**src/rtl/tomasulo_pkg.sv**
```systemverilog
// Shared Tomasulo definitions: opcodes, issue classes and field positions
// for the instruction word, reservation-station entry and CDB word.
package tomasulo_pkg;

  localparam logic [3:0] OP_ADD = 4'h0;
  localparam logic [3:0] OP_SUB = 4'h1;
  localparam logic [3:0] OP_MUL = 4'h2;
  localparam logic [3:0] OP_DIV = 4'h3;

  localparam int INSTR_W   = 16;
  localparam int INS_OP_HI = 15;
  localparam int INS_OP_LO = 12;
  localparam int INS_A_HI  = 11;
  localparam int INS_A_LO  = 8;
  localparam int INS_B_HI  = 7;
  localparam int INS_B_LO  = 4;
  localparam int INS_C_HI  = 3;
  localparam int INS_C_LO  = 0;

  localparam int ENT_W     = 48;
  localparam int ENT_OP_HI = 47;
  localparam int ENT_OP_LO = 44;

  localparam int CDB_W      = 23;
  localparam int CDB_TAG_HI = 22;
  localparam int CDB_TAG_LO = 19;
  localparam int CDB_VAL_HI = 18;
  localparam int CDB_VAL_LO = 0;

  // Wide enough for a reservation station of up to 7 entries.
  localparam int CRED_W = 3;

  typedef enum logic [1:0] {CLS_ADD, CLS_MUL, CLS_BAD} op_class_e;

  function automatic op_class_e op_class(input logic [3:0] op);
    op_class_e cls;
    case (op)
      OP_ADD, OP_SUB: cls = CLS_ADD;
      OP_MUL, OP_DIV: cls = CLS_MUL;
      default:        cls = CLS_BAD;
    endcase
    return cls;
  endfunction

endpackage

```
**src/rtl/rs_credit.sv**
```systemverilog
// Saturating credit counter tracking free space in one reservation station.
module rs_credit
  import tomasulo_pkg::*;
#(
  parameter int DEPTH = 2
) (
  input  logic clock,
  input  logic reset,
  input  logic take,
  input  logic give,
  output logic avail,
  output logic err
);

  localparam logic [CRED_W-1:0] FULL = CRED_W'(DEPTH);

  logic [CRED_W-1:0] credit;

  // A free pulse arriving at full credit is dropped and flagged stickily.
  always_ff @(posedge clock) begin
    if (reset) begin
      credit <= FULL;
      err    <= 1'b0;
    end else if (take && !give) begin
      credit <= credit - CRED_W'(1);
    end else if (give && !take) begin
      if (credit == FULL) err <= 1'b1;
      else credit <= credit + CRED_W'(1);
    end
  end

  assign avail = (credit != '0);

endmodule

```
**src/rtl/issue_sequencer.sv**
```systemverilog
// Issue sequencer: pops the instruction queue into the merge pipeline, reserving
// RS credit up front, and strobes the merged entry into its RS three cycles later.
module issue_sequencer
  import tomasulo_pkg::*;
#(
  parameter int RS_ADD_DEPTH = 2,
  parameter int RS_MUL_DEPTH = 2
) (
  input  logic                 clock,
  input  logic                 reset,
  input  logic                 iq_valid,
  input  logic [INSTR_W-1:0]   iq_instr,
  output logic                 iq_pop,
  input  logic                 halt,
  output logic [INSTR_W-1:0]   merge_instr,
  output logic                 merge_ctrl,
  input  logic [ENT_W-1:0]     merge_out,
  output logic                 rs_add_we,
  output logic                 rs_mul_we,
  output logic [ENT_W-1:0]     rs_entry,
  input  logic                 rs_add_free,
  input  logic                 rs_mul_free,
  output logic                 bad_op,
  output logic                 credit_err,
  output logic                 idle,
  output logic [15:0]          issued_cnt
);

  op_class_e head_cls;
  logic      add_avail, mul_avail, add_err, mul_err;
  logic      head_ok, issue, illegal;
  logic [2:0] sh_valid;
  op_class_e sh_cls0, sh_cls1, sh_cls2;

  assign head_cls = op_class(iq_instr[INS_OP_HI:INS_OP_LO]);
  assign head_ok  = ((head_cls == CLS_ADD) && add_avail) ||
                    ((head_cls == CLS_MUL) && mul_avail);
  assign issue    = !reset && iq_valid && !halt && head_ok;
  assign illegal  = !reset && iq_valid && !halt && (head_cls == CLS_BAD);

  assign iq_pop      = issue || illegal;
  assign merge_instr = issue ? iq_instr : '0;
  assign merge_ctrl  = !reset;

  // Stage 2 lines up with mux_merge's output; reset discards anything in flight.
  assign rs_add_we  = !reset && sh_valid[2] && (sh_cls2 == CLS_ADD);
  assign rs_mul_we  = !reset && sh_valid[2] && (sh_cls2 == CLS_MUL);
  assign rs_entry   = merge_out;
  assign idle       = (sh_valid == 3'b000) && !issue;
  assign credit_err = add_err || mul_err;

  always_ff @(posedge clock) begin
    if (reset) begin
      sh_valid   <= 3'b000;
      sh_cls0    <= CLS_ADD;
      sh_cls1    <= CLS_ADD;
      sh_cls2    <= CLS_ADD;
      bad_op     <= 1'b0;
      issued_cnt <= '0;
    end else begin
      sh_valid <= {sh_valid[1:0], issue};
      sh_cls0  <= head_cls;
      sh_cls1  <= sh_cls0;
      sh_cls2  <= sh_cls1;
      bad_op   <= illegal;
      if (issue) issued_cnt <= issued_cnt + 16'd1;
    end
  end

  rs_credit #(.DEPTH(RS_ADD_DEPTH)) u_add_credit (
    .clock (clock),
    .reset (reset),
    .take  (issue && (head_cls == CLS_ADD)),
    .give  (rs_add_free),
    .avail (add_avail),
    .err   (add_err)
  );

  rs_credit #(.DEPTH(RS_MUL_DEPTH)) u_mul_credit (
    .clock (clock),
    .reset (reset),
    .take  (issue && (head_cls == CLS_MUL)),
    .give  (rs_mul_free),
    .avail (mul_avail),
    .err   (mul_err)
  );

endmodule

```
**config.mk**
```make
export PLATFORM = ihp-sg13g2
export DESIGN_NAME = issue_sequencer
export DESIGN_NICKNAME = d
export VERILOG_FILES = /design/src/rtl/tomasulo_pkg.sv /design/src/rtl/rs_credit.sv /design/src/rtl/issue_sequencer.sv
export SDC_FILE = /design/constraint.sdc
export NUM_CORES = 1
export LEC_CHECK = 0
export ABC_AREA = 1
export BUFFER_PORTS_ARGS = -buffer_cell sg13g2_buf_2
export CAP_MARGIN = 10
export CORE_UTILIZATION = 46
export CTS_BUF_LIST = sg13g2_buf_16
export CTS_CLUSTER_DIAMETER = 200
export CTS_CLUSTER_SIZE = 5
export DETAILED_ROUTE_END_ITERATION = 6
export PLACE_DENSITY = 0.95
export SLEW_MARGIN = 20
export SYNTH_ARGS = -nofsm -noshare
export SYNTH_HDL_FRONTEND = slang
export SYNTH_HIERARCHICAL = 1
export SYNTH_SLANG_ARGS = --single-unit
```
**constraint.sdc**
```tcl
create_clock -name clock -period 3.62 [get_ports clock]
set_input_delay 0 -clock clock [delete_from_list [all_inputs] [get_ports clock]]
set_output_delay 0 -clock clock [all_outputs]
set_load 0.1 [all_outputs]
```
* Word level (Yosys, flattened, before mapping)
Index checks and enable logic that the tools add are counted.
** Storage, ports and cells
- Input bits :: 70
- Register bits :: 34
- Output and inout bits :: 87
** Operators by class
- Multiplexer cells :: 8
- $add $sub $neg :: 5
- Equal/unequal tests :: 10
- Bitwise gates (word level) :: 2
- Reductions and logical operators :: 40
** Operators by type and width (number)
- 3-bit 2-to-1 mux :: 6
- 16-bit by 1-bit adder with 16-bit output, second input constant :: 1
- 1-bit logical AND :: 16
- 16-bit 2-to-1 mux :: 1
- 4-bit by 2-bit == test with 1-bit output, second input constant :: 2
- 1-bit zero test :: 7
- 3-bit by 1-bit adder with 3-bit output, second input constant :: 2
- 3-bit by 2-bit == test with 1-bit output, second input constant :: 2
- 3-bit AND reduction :: 2
- 3-bit nonzero test :: 2
- 3-bit by 1-bit subtractor with 3-bit output, second input constant :: 2
- 2-bit by 1-bit == test with 1-bit output, second input constant :: 2
- 4-bit by 1-bit == test with 1-bit output, second input constant :: 1
- 2-bit zero test :: 2
- 4-bit zero test :: 1
- 2-bit by 1-bit inequality test with 1-bit output, second input constant :: 2
- 2-bit one-hot mux with 2 select lines :: 1
- 2-bit AND reduction :: 2
- 2-bit nonzero test :: 2
- 2-bit OR reduction :: 2
- 3-bit zero test :: 1
- 1-bit logical OR :: 3
- 2-bit == test, second input constant :: 1
- 1-bit NOT :: 2

* Longest topological paths before layout
Gate-level depths: netlist (run 1).
- Depth after elaboration :: 12
- Gate-level depth with buffers :: 14
- Depth with buffers taken out :: 12

* By module
Netlist (run 1), hierarchy kept.
** Modules (own cells, without submodules)
- issue_sequencer :: area each 2563.7 µm², times used 1, cells each 186, seq. area each 1273.7 µm²
- rs_credit :: area each 464.5 µm², times used 2, cells each 36, seq. area each 196.0 µm²

* Least setup slack after synthesis (run 1)
OpenSTA, ideal clock, no wires.
- Path kind :: register -> register
- Start :: register u_mul_credit.credit[0]
- End :: register u_mul_credit.credit[2]
- Required time :: 3502 ps
- Data arrival time :: 1900 ps
- Stages on the path, launching flop included :: 15
- Path slack :: 1603 ps
- Clock period less this slack :: 2017 ps
- Library setup time :: 118 ps
- Path through :: dfrbpq_1 nor2_1 nand2_1 nand3_1 nand2_1 nand2_1 buf_1 buf_1 nor2_1 inv_2 nor2_2 nand2_1 nand2_1 nand2_1 nor2b_1
** On the way
- Cells in the longest elaborated chain, start to end :: 9
- Elaborated cells between the ends (all ways) :: 17
- Classes of those cells :: add/sub: 2; eq/ne: 2; mux: 3; reduce/logical: 10
** RTL lines
- from (decl) :: line rs_credit.sv:17 : logic [CRED_W-1:0] credit;
- from (signal assigned) :: line rs_credit.sv:25 : credit <= credit - CRED_W'(1);
- from (signal assigned) :: line rs_credit.sv:28 : else credit <= credit + CRED_W'(1);
- 3-bit nonzero test (*) :: line rs_credit.sv:32 : assign avail = (credit != '0);
- named net mul_avail :: line issue_sequencer.sv:30 : logic add_avail, mul_avail, add_err, mul_err;
- 1-bit logical AND (*) :: line issue_sequencer.sv:37 : ((head_cls == CLS_MUL) && mul_avail);
- 1-bit logical OR (*) :: line issue_sequencer.sv:36 : assign head_ok = ((head_cls == CLS_ADD) && add_avail) ||
- 1-bit logical AND (*) :: line issue_sequencer.sv:38 : assign issue = !reset && iq_valid && !halt && head_ok;
- 1-bit logical AND (*) :: line issue_sequencer.sv:82 : .take (issue && (head_cls == CLS_MUL)),
- 1-bit zero test :: line rs_credit.sv:26 : end else if (give && !take) begin
- 1-bit logical AND :: line rs_credit.sv:26
- 2-bit nonzero test (no source line)
- 2-bit AND reduction (no source line)
Mark *: on every way through the listed nets, which the timed path passes. The rest lies on a longest branch. The select of a mux whose other input is x is not followed.
A chain may end at the register's enable or synchronous reset.

* Worst setup path in the final report (run 1)
- Start :: input port iq_instr[14]
- End :: register u_add_credit.credit[2]
** On the way
- Cells in the longest elaborated chain, start to end :: 12
- Elaborated cells between the ends (all ways) :: 21
- Classes of those cells :: eq/ne: 5; mux: 2; reduce/logical: 14
** RTL lines
- from (decl) :: line issue_sequencer.sv:12 : input logic [INSTR_W-1:0] iq_instr,
- 4-bit by 2-bit == test with 1-bit output, or another cell as far along :: line tomasulo_pkg.sv:37 : case (op)
- 2-bit OR reduction :: line tomasulo_pkg.sv:37
- 2-bit one-hot mux with 2 select lines (*) :: line tomasulo_pkg.sv:37
- 2-bit by 1-bit == test with 1-bit output or 2-bit zero test (tied branches) :: line issue_sequencer.sv:37, issue_sequencer.sv:36, issue_sequencer.sv:73
- 1-bit logical AND, on equally long branches :: line issue_sequencer.sv:37, issue_sequencer.sv:36
- 1-bit logical OR :: line issue_sequencer.sv:36
- 1-bit logical AND :: line issue_sequencer.sv:38
- 1-bit logical AND (*) :: line issue_sequencer.sv:73 : .take (issue && (head_cls == CLS_ADD)),
- 1-bit zero test :: line rs_credit.sv:26
- 1-bit logical AND :: line rs_credit.sv:26
- 2-bit nonzero test (no source line)
- 2-bit AND reduction (no source line)
- to (signal assigned) :: line rs_credit.sv:25
- to (signal assigned) :: line rs_credit.sv:28
- to (decl) :: line rs_credit.sv:17
Mark *: on every way between the ends. The rest lies on a longest branch, timed or not.

==> flow_metrics.tcl, run 1 <==
set metrics [dict create \
    p_leak_nw 203 \
    syn_area_um2 3490 \
    fin_util_pct 60.7 \
    drt-total-wl_mm 6.61 \
    fmax_ghz 0.596 \
    post_dp_cell_area_um2 3890 \
    required_ns 3.66 \
    htree_levels 3 \
    grt_pass1_vias 1569 \
    fin_area_um2 4360 \
    cts_tree "done" \
    rows 22 \
    drtIter0Drc 138 \
    ctsResizeCount 0 \
    cts.sinks 34 \
    finalCritPeriodShare_pct 46.4 \
    die_y_um 122 \
    pre_cts_ws_ns 2.00 \
    grt_max_degree 9 \
    drv_fanout 0 \
    max-vdd-ir-drop_uv 1530 \
    yosys.cell_types.count 24 \
    cts_root_buf "buf_16" \
    whs_ns 0.0000765 \
    drive_gt1_share_pct 25.9 \
    synth.yosys.seq_area_share_pct 47.7 \
    cellPowerDensity_nw_per_um2 270 \
    gp_congestion 0.551 \
    drv_slew 0 \
    rsz0062_at_grt "no" \
    crit_top_cell "nand2_1" \
    timing.final.ws_setup_ns 1.94 \
    yosysTopAreaCell "dfrbpq_1" \
    setup_viol 0 \
    io_buffers 58 \
    hp-class "in -> out" \
    drc_errors 0 \
    max-cap-violations 0 \
    dieArea_um2 14900 \
    hold_violations 0 \
    path_clk_slew_ns 0.02 \
    fillers 389 \
    taps 0 \
    syn_inst 258 \
    ys_ff_latch 34 \
    multi_input_area_um2 1250 \
    path_class "in -> reg" \
    fin_crit_ns 1.68 \
    dp_hpwl_mm 5.23 \
    dr.pass1.iters 4 \
    synth_most_common_cell "buf_1" \
    crit_slowest_cell "dlygate4sd3_1" \
    startpoint_type "primary input" \
    via_per_inst 5.06 \
    ff_latch_area_um2 1670 \
    crit_chain "dlygate4sd3_1, buf_2, nor2_2, nand3_1, nand2_1, nand2_1, buf_1, nor4_1, inv_2, nor2_2, nand2_1, nand2_1, nand2_1, nor2b_1" \
    cp-end-kind "flop" \
    area_growth_pct 24.9 \
    status "finished, final reports clean" \
    crit_arrival_ns 1.72 \
    grtUsageTotal_pct 6.36 \
    antenna_cells 0 \
    avgSynthCellArea_um2 13.5 \
    num_vias 1598 \
    cts-buffers-inserted 9 \
    nets 382 \
    grt_antenna_before_repair 0 \
    fin_skew_ns 0.00142 \
    pin_count 157 \
    synth_area_leaders "dfrbpq_1, buf_1, nor2b_1" \
    tightest_slew_ns 0.275 \
    initial_utilization_pct 48.6 \
    detail-route-antenna-nets 0 \
    ys.flop_type "dfrbpq_1" \
    core_region_area_um2 7190 \
    insertion_delay_ns 0.16 \
    fp.dieW_um 122 \
    path_max_fanout 8 \
    cpPeakStageDelay_ns 0.37 \
    max_slew_margin_pct 89.0 \
    avgRoutedWirePerCell_um 20.9 \
    yosys_warnings 5 \
    netlist_top_cells_count "buf_1, dfrbpq_1, nor2b_1" \
    cts_buffer_depth 2 \
    grt_pass1_wl_mm 10.1 \
    synth_top_area_share_pct 47.7 \
    setup_tns_ns 0 \
    grt_overflow 0 \
]
[cell type report]
cell class / count / share of cell area, %
Clock buffer: 9 / 9.36
Clock inverter: 6 / 0.749
Inverter: 25 / 3.20
Multi-Input combinational cell: 140 / 28.7
Sequential cell: 34 / 38.2
Tie cell: 36 / 5.99
Timing Repair Buffer: 66 / 13.8
[logic make-up (layout without fill, tap and decap cells)]
logic type | Yosys count | count (layout) | share of synthesized area (%)
buffers and inverters | 80 | 106 | 15.6
AO/OA/AOI/OAI | 7 | 7 | 1.82
flip-flops | 34 | 34 | 47.7
other | 4 | 36 | 0.831
XOR/XNOR | 2 | 2 | 0.831
AND/OR/NAND/NOR | 131 | 131 | 33.2
[per-layer routing]
layer / track usage [%] / routed length (um)
Metal2: 17.4 / 4120
Metal4: 0.128 / 129
Metal5: 0 / 0
Metal3: 8.97 / 2360
[path summary, 6_finish.rpt]
| path | startpoint | to | slack (ns) | depth (start not counted) |
|---|---|---|---|---|
| worst max-delay path | iq_instr[14] | u_add_credit/credit[2] | 1.94 | 14 |
| worst max register to register | u_add_credit/credit[0] | u_add_credit/credit[2] | 1.99 | 13 |
| worst min-delay path | merge_out[34] | rs_entry[34] | 0.00008 | 0 |
| worst min register to register | sh_cls1[0] | sh_cls2[0] | 0.25 | 1 |
[where the power goes]
group | total (mW) | internal [mW] | switching, mW
clock | 0.499 | 0.365 | 0.134
sequential | 0.555 | 0.539 | 0.0157
combinational | 0.124 | 0.0431 | 0.0804
total | 1.18 | 0.947 | 0.230
[flip-flops by register name, indices dropped and copies added, names as in the netlist]
name	cells
bad_op	1
issued_cnt	16
sh_cls0	2
sh_cls1	2
sh_cls2	2
sh_valid	3
u_add_credit/credit	3
u_add_credit/err	1
u_mul_credit/credit	3
u_mul_credit/err	1
[critical path: cells and delay by family]
family | cells | cell delay (ns)
AND/OR/NAND/NOR | 10 | 1.00
buffers and inverters | 4 | 0.73
[what timing repair did]
item,4_1_cts,5_1_grt
setup buffers,0,0
hold buffers,2,0
endpoints found under the hold margin,1,0
[placed cells by master, fill, tap and decap left out]
cell type and count:
buf_2 58, dfrbpq_1 34, tiehi 34, inv_1 29, nor2b_1 26, nand2_1 25
nor2_1 24, nor3_1 16, nand3_1 14, buf_16 9, buf_1 6, a21oi_1 6
nor2_2 5, nor3_2 4, nor4_1 3, or2_1 3, nand4_1 3, nand2b_1 2
and2_1 2, tielo 2, dlygate4sd3_1 2, xnor2_1 2, nor2b_2 2, nand2_2 2
inv_2 2, o21ai_1 1
[metrics by stage]
step / power [mW] / cells
floorplan: 0.753 / 290
global placement: 0.672 / 299
detailed placement: 0.678 / 299
CTS: 1.18 / 316
global route: 1.22 / 316
finish: 1.18 / 316
No activity file was read; power rests on OpenSTA's default activity.
==> inputs of run 2 (changes only) <==
--- a/config.mk
+++ b/config.mk
@@ -5,15 +5,15 @@
 export SDC_FILE = /design/constraint.sdc
 export NUM_CORES = 1
 export LEC_CHECK = 0
-export ABC_AREA = 1
+export ABC_AREA = 0
 export BUFFER_PORTS_ARGS = -buffer_cell sg13g2_buf_2
 export CAP_MARGIN = 10
-export CORE_UTILIZATION = 46
+export CORE_UTILIZATION = 40
 export CTS_BUF_LIST = sg13g2_buf_16
 export CTS_CLUSTER_DIAMETER = 200
 export CTS_CLUSTER_SIZE = 5
 export DETAILED_ROUTE_END_ITERATION = 6
-export PLACE_DENSITY = 0.95
+export PLACE_DENSITY = 0.9
 export SLEW_MARGIN = 20
 export SYNTH_ARGS = -nofsm -noshare
 export SYNTH_HDL_FRONTEND = slang
==> constraint.sdc (replaced) <==
create_clock -name clock -period 1.4 [get_ports clock]
set_input_delay 0 -clock clock [delete_from_list [all_inputs] [get_ports clock]]
set_output_delay 0 -clock clock [all_outputs]
set_load 0.1 [all_outputs]
==> flow_metrics.tcl, run 2 <==
set metrics [dict create \
    status "finished, final reports clean" \
    layout_common_cells "buf_2, tiehi, dfrbpq_1, buf_1, buf_16" \
    grt_overflow 0 \
    ys_ff_latch 34 \
    largest_reg_flops 16 \
    cp-end-kind "flop" \
    taps 0 \
    total_power_mw 2.83 \
    finalCritPeriodShare_pct 97.6 \
    crit_arrival_ns 1.41 \
    io_buffers 58 \
    crit_top_cell "mux2_1" \
    cpPeakStageDelay_ns 0.20 \
    dp_cells 306 \
    core_region_area_um2 9070 \
    dieArea_um2 17300 \
    drtIter0Drc 128 \
    synth_most_common_cell "buf_1" \
    post_dp_cell_area_um2 4790 \
    fmax_ghz 0.732 \
    drive_gt1_share_pct 27.0 \
    ys.flop_type "dfrbpq_1" \
    avgRoutedWirePerCell_um 24.1 \
    antenna_cells 0 \
    htree_levels 3 \
    cts_hold_buf 0 \
    whs_ns 0.0000817 \
    cts_buffer_depth 2 \
    path_clk_slew_ns 0.02 \
    pin_count 157 \
    synth.yosys.seq_area_share_pct 44.6 \
    fin_area_um2 5410 \
    grt_antenna_before_repair 0 \
    crit_chain "nor2_2, nand2_2, mux2_2, nand3_1, buf_1, nor4_2, buf_2, nand2b_1, mux2_1, mux2_1" \
    p_leak_nw 282 \
    gp_congestion 0.527 \
    cts_tree "done" \
    fin_skew_ns 0.00216 \
    drt-total-wl_mm 8.11 \
    syn_inst 258 \
    grt_pass1_vias 1736 \
    detail-route-antenna-nets 0 \
    crit_slowest_cell "dfrbpq_2" \
    required_ns 1.44 \
    max-cap-violations 0 \
    synth_top_area_share_pct 44.6 \
    drc_errors 0 \
    yosys.cell_types.count 32 \
    fillers 465 \
    hp-class "in -> out" \
    tightest_slew_ns 0.222 \
    fp.dieW_um 132 \
    grt_pass1_wl_mm 11.7 \
    path_class "reg -> reg" \
    netlist_top_cells_count "buf_1, dfrbpq_1, and2_1" \
    rows 25 \
    dr.pass1.iters 4 \
    insertion_delay_ns 0.16 \
    dp_hpwl_mm 6.00 \
    fin_crit_ns 1.37 \
    nets 402 \
    setup_viol 0 \
    path_max_fanout 4 \
    yosys_warnings 5 \
    synth_area_leaders "dfrbpq_1, buf_1, and2_1" \
    top_register "issued_cnt" \
    die_y_um 132 \
    cts-buffers-inserted 9 \
    hold_violations 0 \
    syn_area_um2 3740 \
    rsz0062_at_grt "yes" \
    max-vdd-ir-drop_uv 4390 \
    fin_util_pct 59.6 \
    num_vias 1830 \
    layoutNonFillerInstCount 337 \
    drv_fanout 0 \
    drv_slew 0 \
    max_slew_margin_pct 91.2 \
    cellPowerDensity_nw_per_um2 524 \
    via_per_inst 5.43 \
    grt_max_degree 9 \
    cts_root_buf "buf_16" \
    avgSynthCellArea_um2 14.5 \
    initial_utilization_pct 41.2 \
    final_common_cell "buf_2" \
    grtUsageTotal_pct 6.15 \
    cts.sinks 34 \
    startpoint_type "flop" \
    yosysTopAreaCell "dfrbpq_1" \
    area_growth_pct 44.7 \
]
## run 2: per-stage QoR
step                      setup WS [ns]  setup TNS (ns)
after detailed placement         0.0229               0
after CTS                        0.0196               0
after global placement            0.129               0
after floorplan                 -0.0350         -0.0622
final                            0.0332               0
after global routing             -0.106          -0.362
## run 2: worst paths after layout
check	cells after the start	endpoint	slack, ns	from
max	10	u_add_credit/credit[1]	0.03	u_add_credit/credit[2]
min	0	rs_entry[21]	0.00008	merge_out[21]
min reg2reg	1	sh_cls2[0]	0.26	sh_cls1[0]
max reg2reg	10	u_add_credit/credit[1]	0.03	u_add_credit/credit[2]
## run 2: layer usage
metal	vias up	track usage, %	routed length [um]
Metal1	959	-	-
Metal2	802	16.9	4640
Metal3	69	8.54	3140
Metal4	0	0.326	334
Metal5	-	0	0
## run 2: cells by family (layout without fill, tap and decap cells)
kind of cell    count (synthesis)  in the layout  share of synthesized area, %
simple gates                  110            110                          28.7
xor+xnor                        3              3                          1.17
compound gates                 29             29                          7.62
buf+inv                        70            117                          13.3
mux                             8              8                          3.89
other cells                     4             36                         0.777
flops                          34             34                          44.6
## run 2: worst max-delay path: cells and delay by family (launching register included)
kind | cells | cell delay [ns]
multiplexers | 3 | 0.36
buffers and inverters | 2 | 0.25
flip-flops | 1 | 0.20
AND/OR/NAND/NOR | 5 | 0.44
## run 2: final cells by class
class	instances	area (um2)	share of cell area, %
inverter	12	68.9	1.28
timing repair buffer	89	1370	25.3
sequential	34	1680	31.0
multi-input combinational	150	1590	29.4
clock buffer	9	408	7.55
clock inverter	7	38.1	0.705
tie	36	261	4.83
## run 2: where the power goes
| group | internal [mW] | switching [mW] |
|---|---|---|
| Clock | 0.947 | 0.359 |
| Sequential | 1.33 | 0.00561 |
| Combinational | 0.0713 | 0.119 |
## run 2: repair_timing
action                                  CTS  global route
endpoints found under the setup margin    7            11
setup buffers                             2            13
pin swaps                                 0             4
gates resized for setup                   2            11
==> inputs of run 3 (changes only) <==
--- a/config.mk
+++ b/config.mk
@@ -14,6 +14,7 @@
 export CTS_CLUSTER_SIZE = 5
 export DETAILED_ROUTE_END_ITERATION = 6
 export PLACE_DENSITY = 0.9
+export SETUP_SLACK_MARGIN = 0.4
 export SLEW_MARGIN = 20
 export SYNTH_ARGS = -nofsm -noshare
 export SYNTH_HDL_FRONTEND = slang
==> flow_metrics.tcl, run 3 (synthesis results as in run 2) <==
set metrics [dict create \
    cts-buffers-inserted 9 \
    core_region_area_um2 9070 \
    cts_root_buf "buf_16" \
    num_vias 2079 \
    cellPowerDensity_nw_per_um2 479 \
    fin_crit_ns 1.35 \
    layoutNonFillerInstCount 363 \
    drive_gt1_share_pct 40.8 \
    max-cap-violations 0 \
    cpPeakStageDelay_ns 0.21 \
    layout_common_cells "buf_2, buf_1, tiehi" \
    cts.sinks 34 \
    post_dp_cell_area_um2 4850 \
    timing.final.ws_setup_ns 0.0504 \
    use_metal3_pct 9.72 \
    grtUsageTotal_pct 6.78 \
    pre_cts_ws_ns 0.101 \
    r2r_cells 9 \
    io_buffers 58 \
    avgRoutedWirePerCell_um 26.6 \
    max_slew_margin_pct 91.1 \
    fin_area_um2 5980 \
    rrSetupSlack_ns 0.05 \
    hp-class "in -> out" \
    grt_max_degree 9 \
    drc_errors 0 \
    pin_count 157 \
    grt_overflow 0 \
    fin_util_pct 66.0 \
    area_growth_pct 60.2 \
    insertion_delay_ns 0.16 \
    setup_viol 0 \
    gp_congestion 0.591 \
    cts_buffer_depth 2 \
    holdPathStages 0 \
    cts_tree "done" \
    fin_skew_ns 0.00288 \
    cp-end-kind "flop" \
    taps 0 \
    via_per_inst 5.73 \
    die_y_um 132 \
    drtIter0Drc 172 \
    max-vdd-ir-drop_uv 8580 \
    detail-route-antenna-nets 0 \
    rsz0062_at_grt "yes" \
    status "finished, final reports clean" \
    fmax_ghz 0.741 \
    hold-path-endpoint "rs_entry[15]" \
    hold_violations 0 \
    final_common_cell "buf_2" \
    p_leak_nw 271 \
    crit_chain "nor2_2, buf_1, nand2_2, mux2_2, nand3_1, nor4_2, nor2b_2, a22oi_1, mux2_1" \
    drv_slew 0 \
    hp-start "merge_out[15]" \
    htree_levels 3 \
    required_ns 1.44 \
    cts_hold_buf 0 \
    drv_fanout 0 \
    path_max_fanout 4 \
    dieArea_um2 17300 \
    grt_pass1_vias 2003 \
    grt_pass1_wl_mm 13.0 \
    path_clk_slew_ns 0.02 \
    grt_antenna_before_repair 0 \
    crit_slowest_cell "nor4_2" \
    fp.dieW_um 132 \
    top_register "issued_cnt" \
    rows 25 \
    largest_reg_flops 16 \
    dr.pass1.iters 4 \
    path_class "reg -> reg" \
    metal4_usage_pct 0.571 \
    antenna_cells 0 \
    dp_hpwl_mm 5.92 \
    grtUsagemetal2_pct 18.0 \
    startpoint_type "flop" \
    initial_utilization_pct 41.2 \
    finalCritPeriodShare_pct 96.4 \
    total_power_mw 2.87 \
    rr_endpoint "u_add_credit/credit[2]" \
    drt-total-wl_mm 9.66 \
    dp_cells 306 \
    busiest_layer "Metal2" \
    reg2reg_from "u_mul_credit/credit[2]" \
    crit_arrival_ns 1.39 \
    tightest_slew_ns 0.222 \
    nets 428 \
]
-- run 3: cell count changes in the layout (fill, tap and decap cells not counted), moves of 4 or more --
| cell | previous run | this run |
|---|---|---|
| dfrbpq_1 | 28 | 14 |
| dfrbpq_2 | 6 | 20 |
| buf_8 | 2 | 7 |
| buf_16 | 25 | 30 |
| a21oi_1 | 11 | 7 |
| a21oi_2 | 0 | 4 |
| and2_2 | 1 | 14 |
| buf_2 | 43 | 50 |
| and2_1 | 21 | 8 |
| buf_1 | 28 | 37 |
-- run 3: what timing repair did --
item                                    in CTS  in global routing
pin swaps                                   19                 37
resized for setup                           21                 39
setup buffers                               30                 11
endpoints found under the setup margin      41                 41
-- run 3: where the power goes --
part / internal [mW] / total (mW) / switching, mW
Sequential: 1.33 / 1.34 / 0.00543
Clock: 0.947 / 1.31 / 0.363
Combinational: 0.0909 / 0.221 / 0.130
Total: 2.37 / 2.87 / 0.498
-- run 3: layout make-up --
class | instances | area [um2]
multi-input cells | 150 | 1670
flip-flops and latches | 34 | 1700
clock buffers | 9 | 408
fillers | 381 | 3090
repair buffers | 115 | 1840
clock inverters | 7 | 38.1
inverters | 12 | 68.9
tie cells | 36 | 261
-- run 3: worst max path at each step --
| stage | startpoint | to | slack, ns |
|---|---|---|---|
| CTS | u_mul_credit/credit[0] | idle | 0.13 |
| global route | u_mul_credit/credit[2] | u_mul_credit/err | -0.08 |
| detailed placement | u_mul_credit/credit[0] | u_add_credit/credit[0] | 0.10 |
| global placement | u_mul_credit/credit[0] | idle | 0.18 |
| floorplan | u_add_credit/credit[0] | u_mul_credit/credit[1] | -0.03 |
| finish | u_mul_credit/credit[2] | u_add_credit/credit[2] | 0.05 |
-- run 3: metal layers --
metal	up-vias	routed length (um)
Metal5	-	4
Metal4	2	679
Metal3	111	3630
Metal2	950	5350
Metal1	1016	-
-- run 3: stage by stage --
step                TNS, ns  hold slack (ns)
floorplan           -0.0621           0.0527
detailed placement        0         0.000398
global route         -0.194         0.000648
finish                    0        0.0000817
CTS                       0         0.000398
global placement          0         0.000398
-- run 3: worst max-delay path, delay by kind of cell, from the launching register on --
family	cells	cell delay, ns
DFF	1	0.19
AOI/OAI and AO/OA	1	0.09
buffers and inverters	1	0.07
and+or+nand+nor	5	0.61
muxes	2	0.25
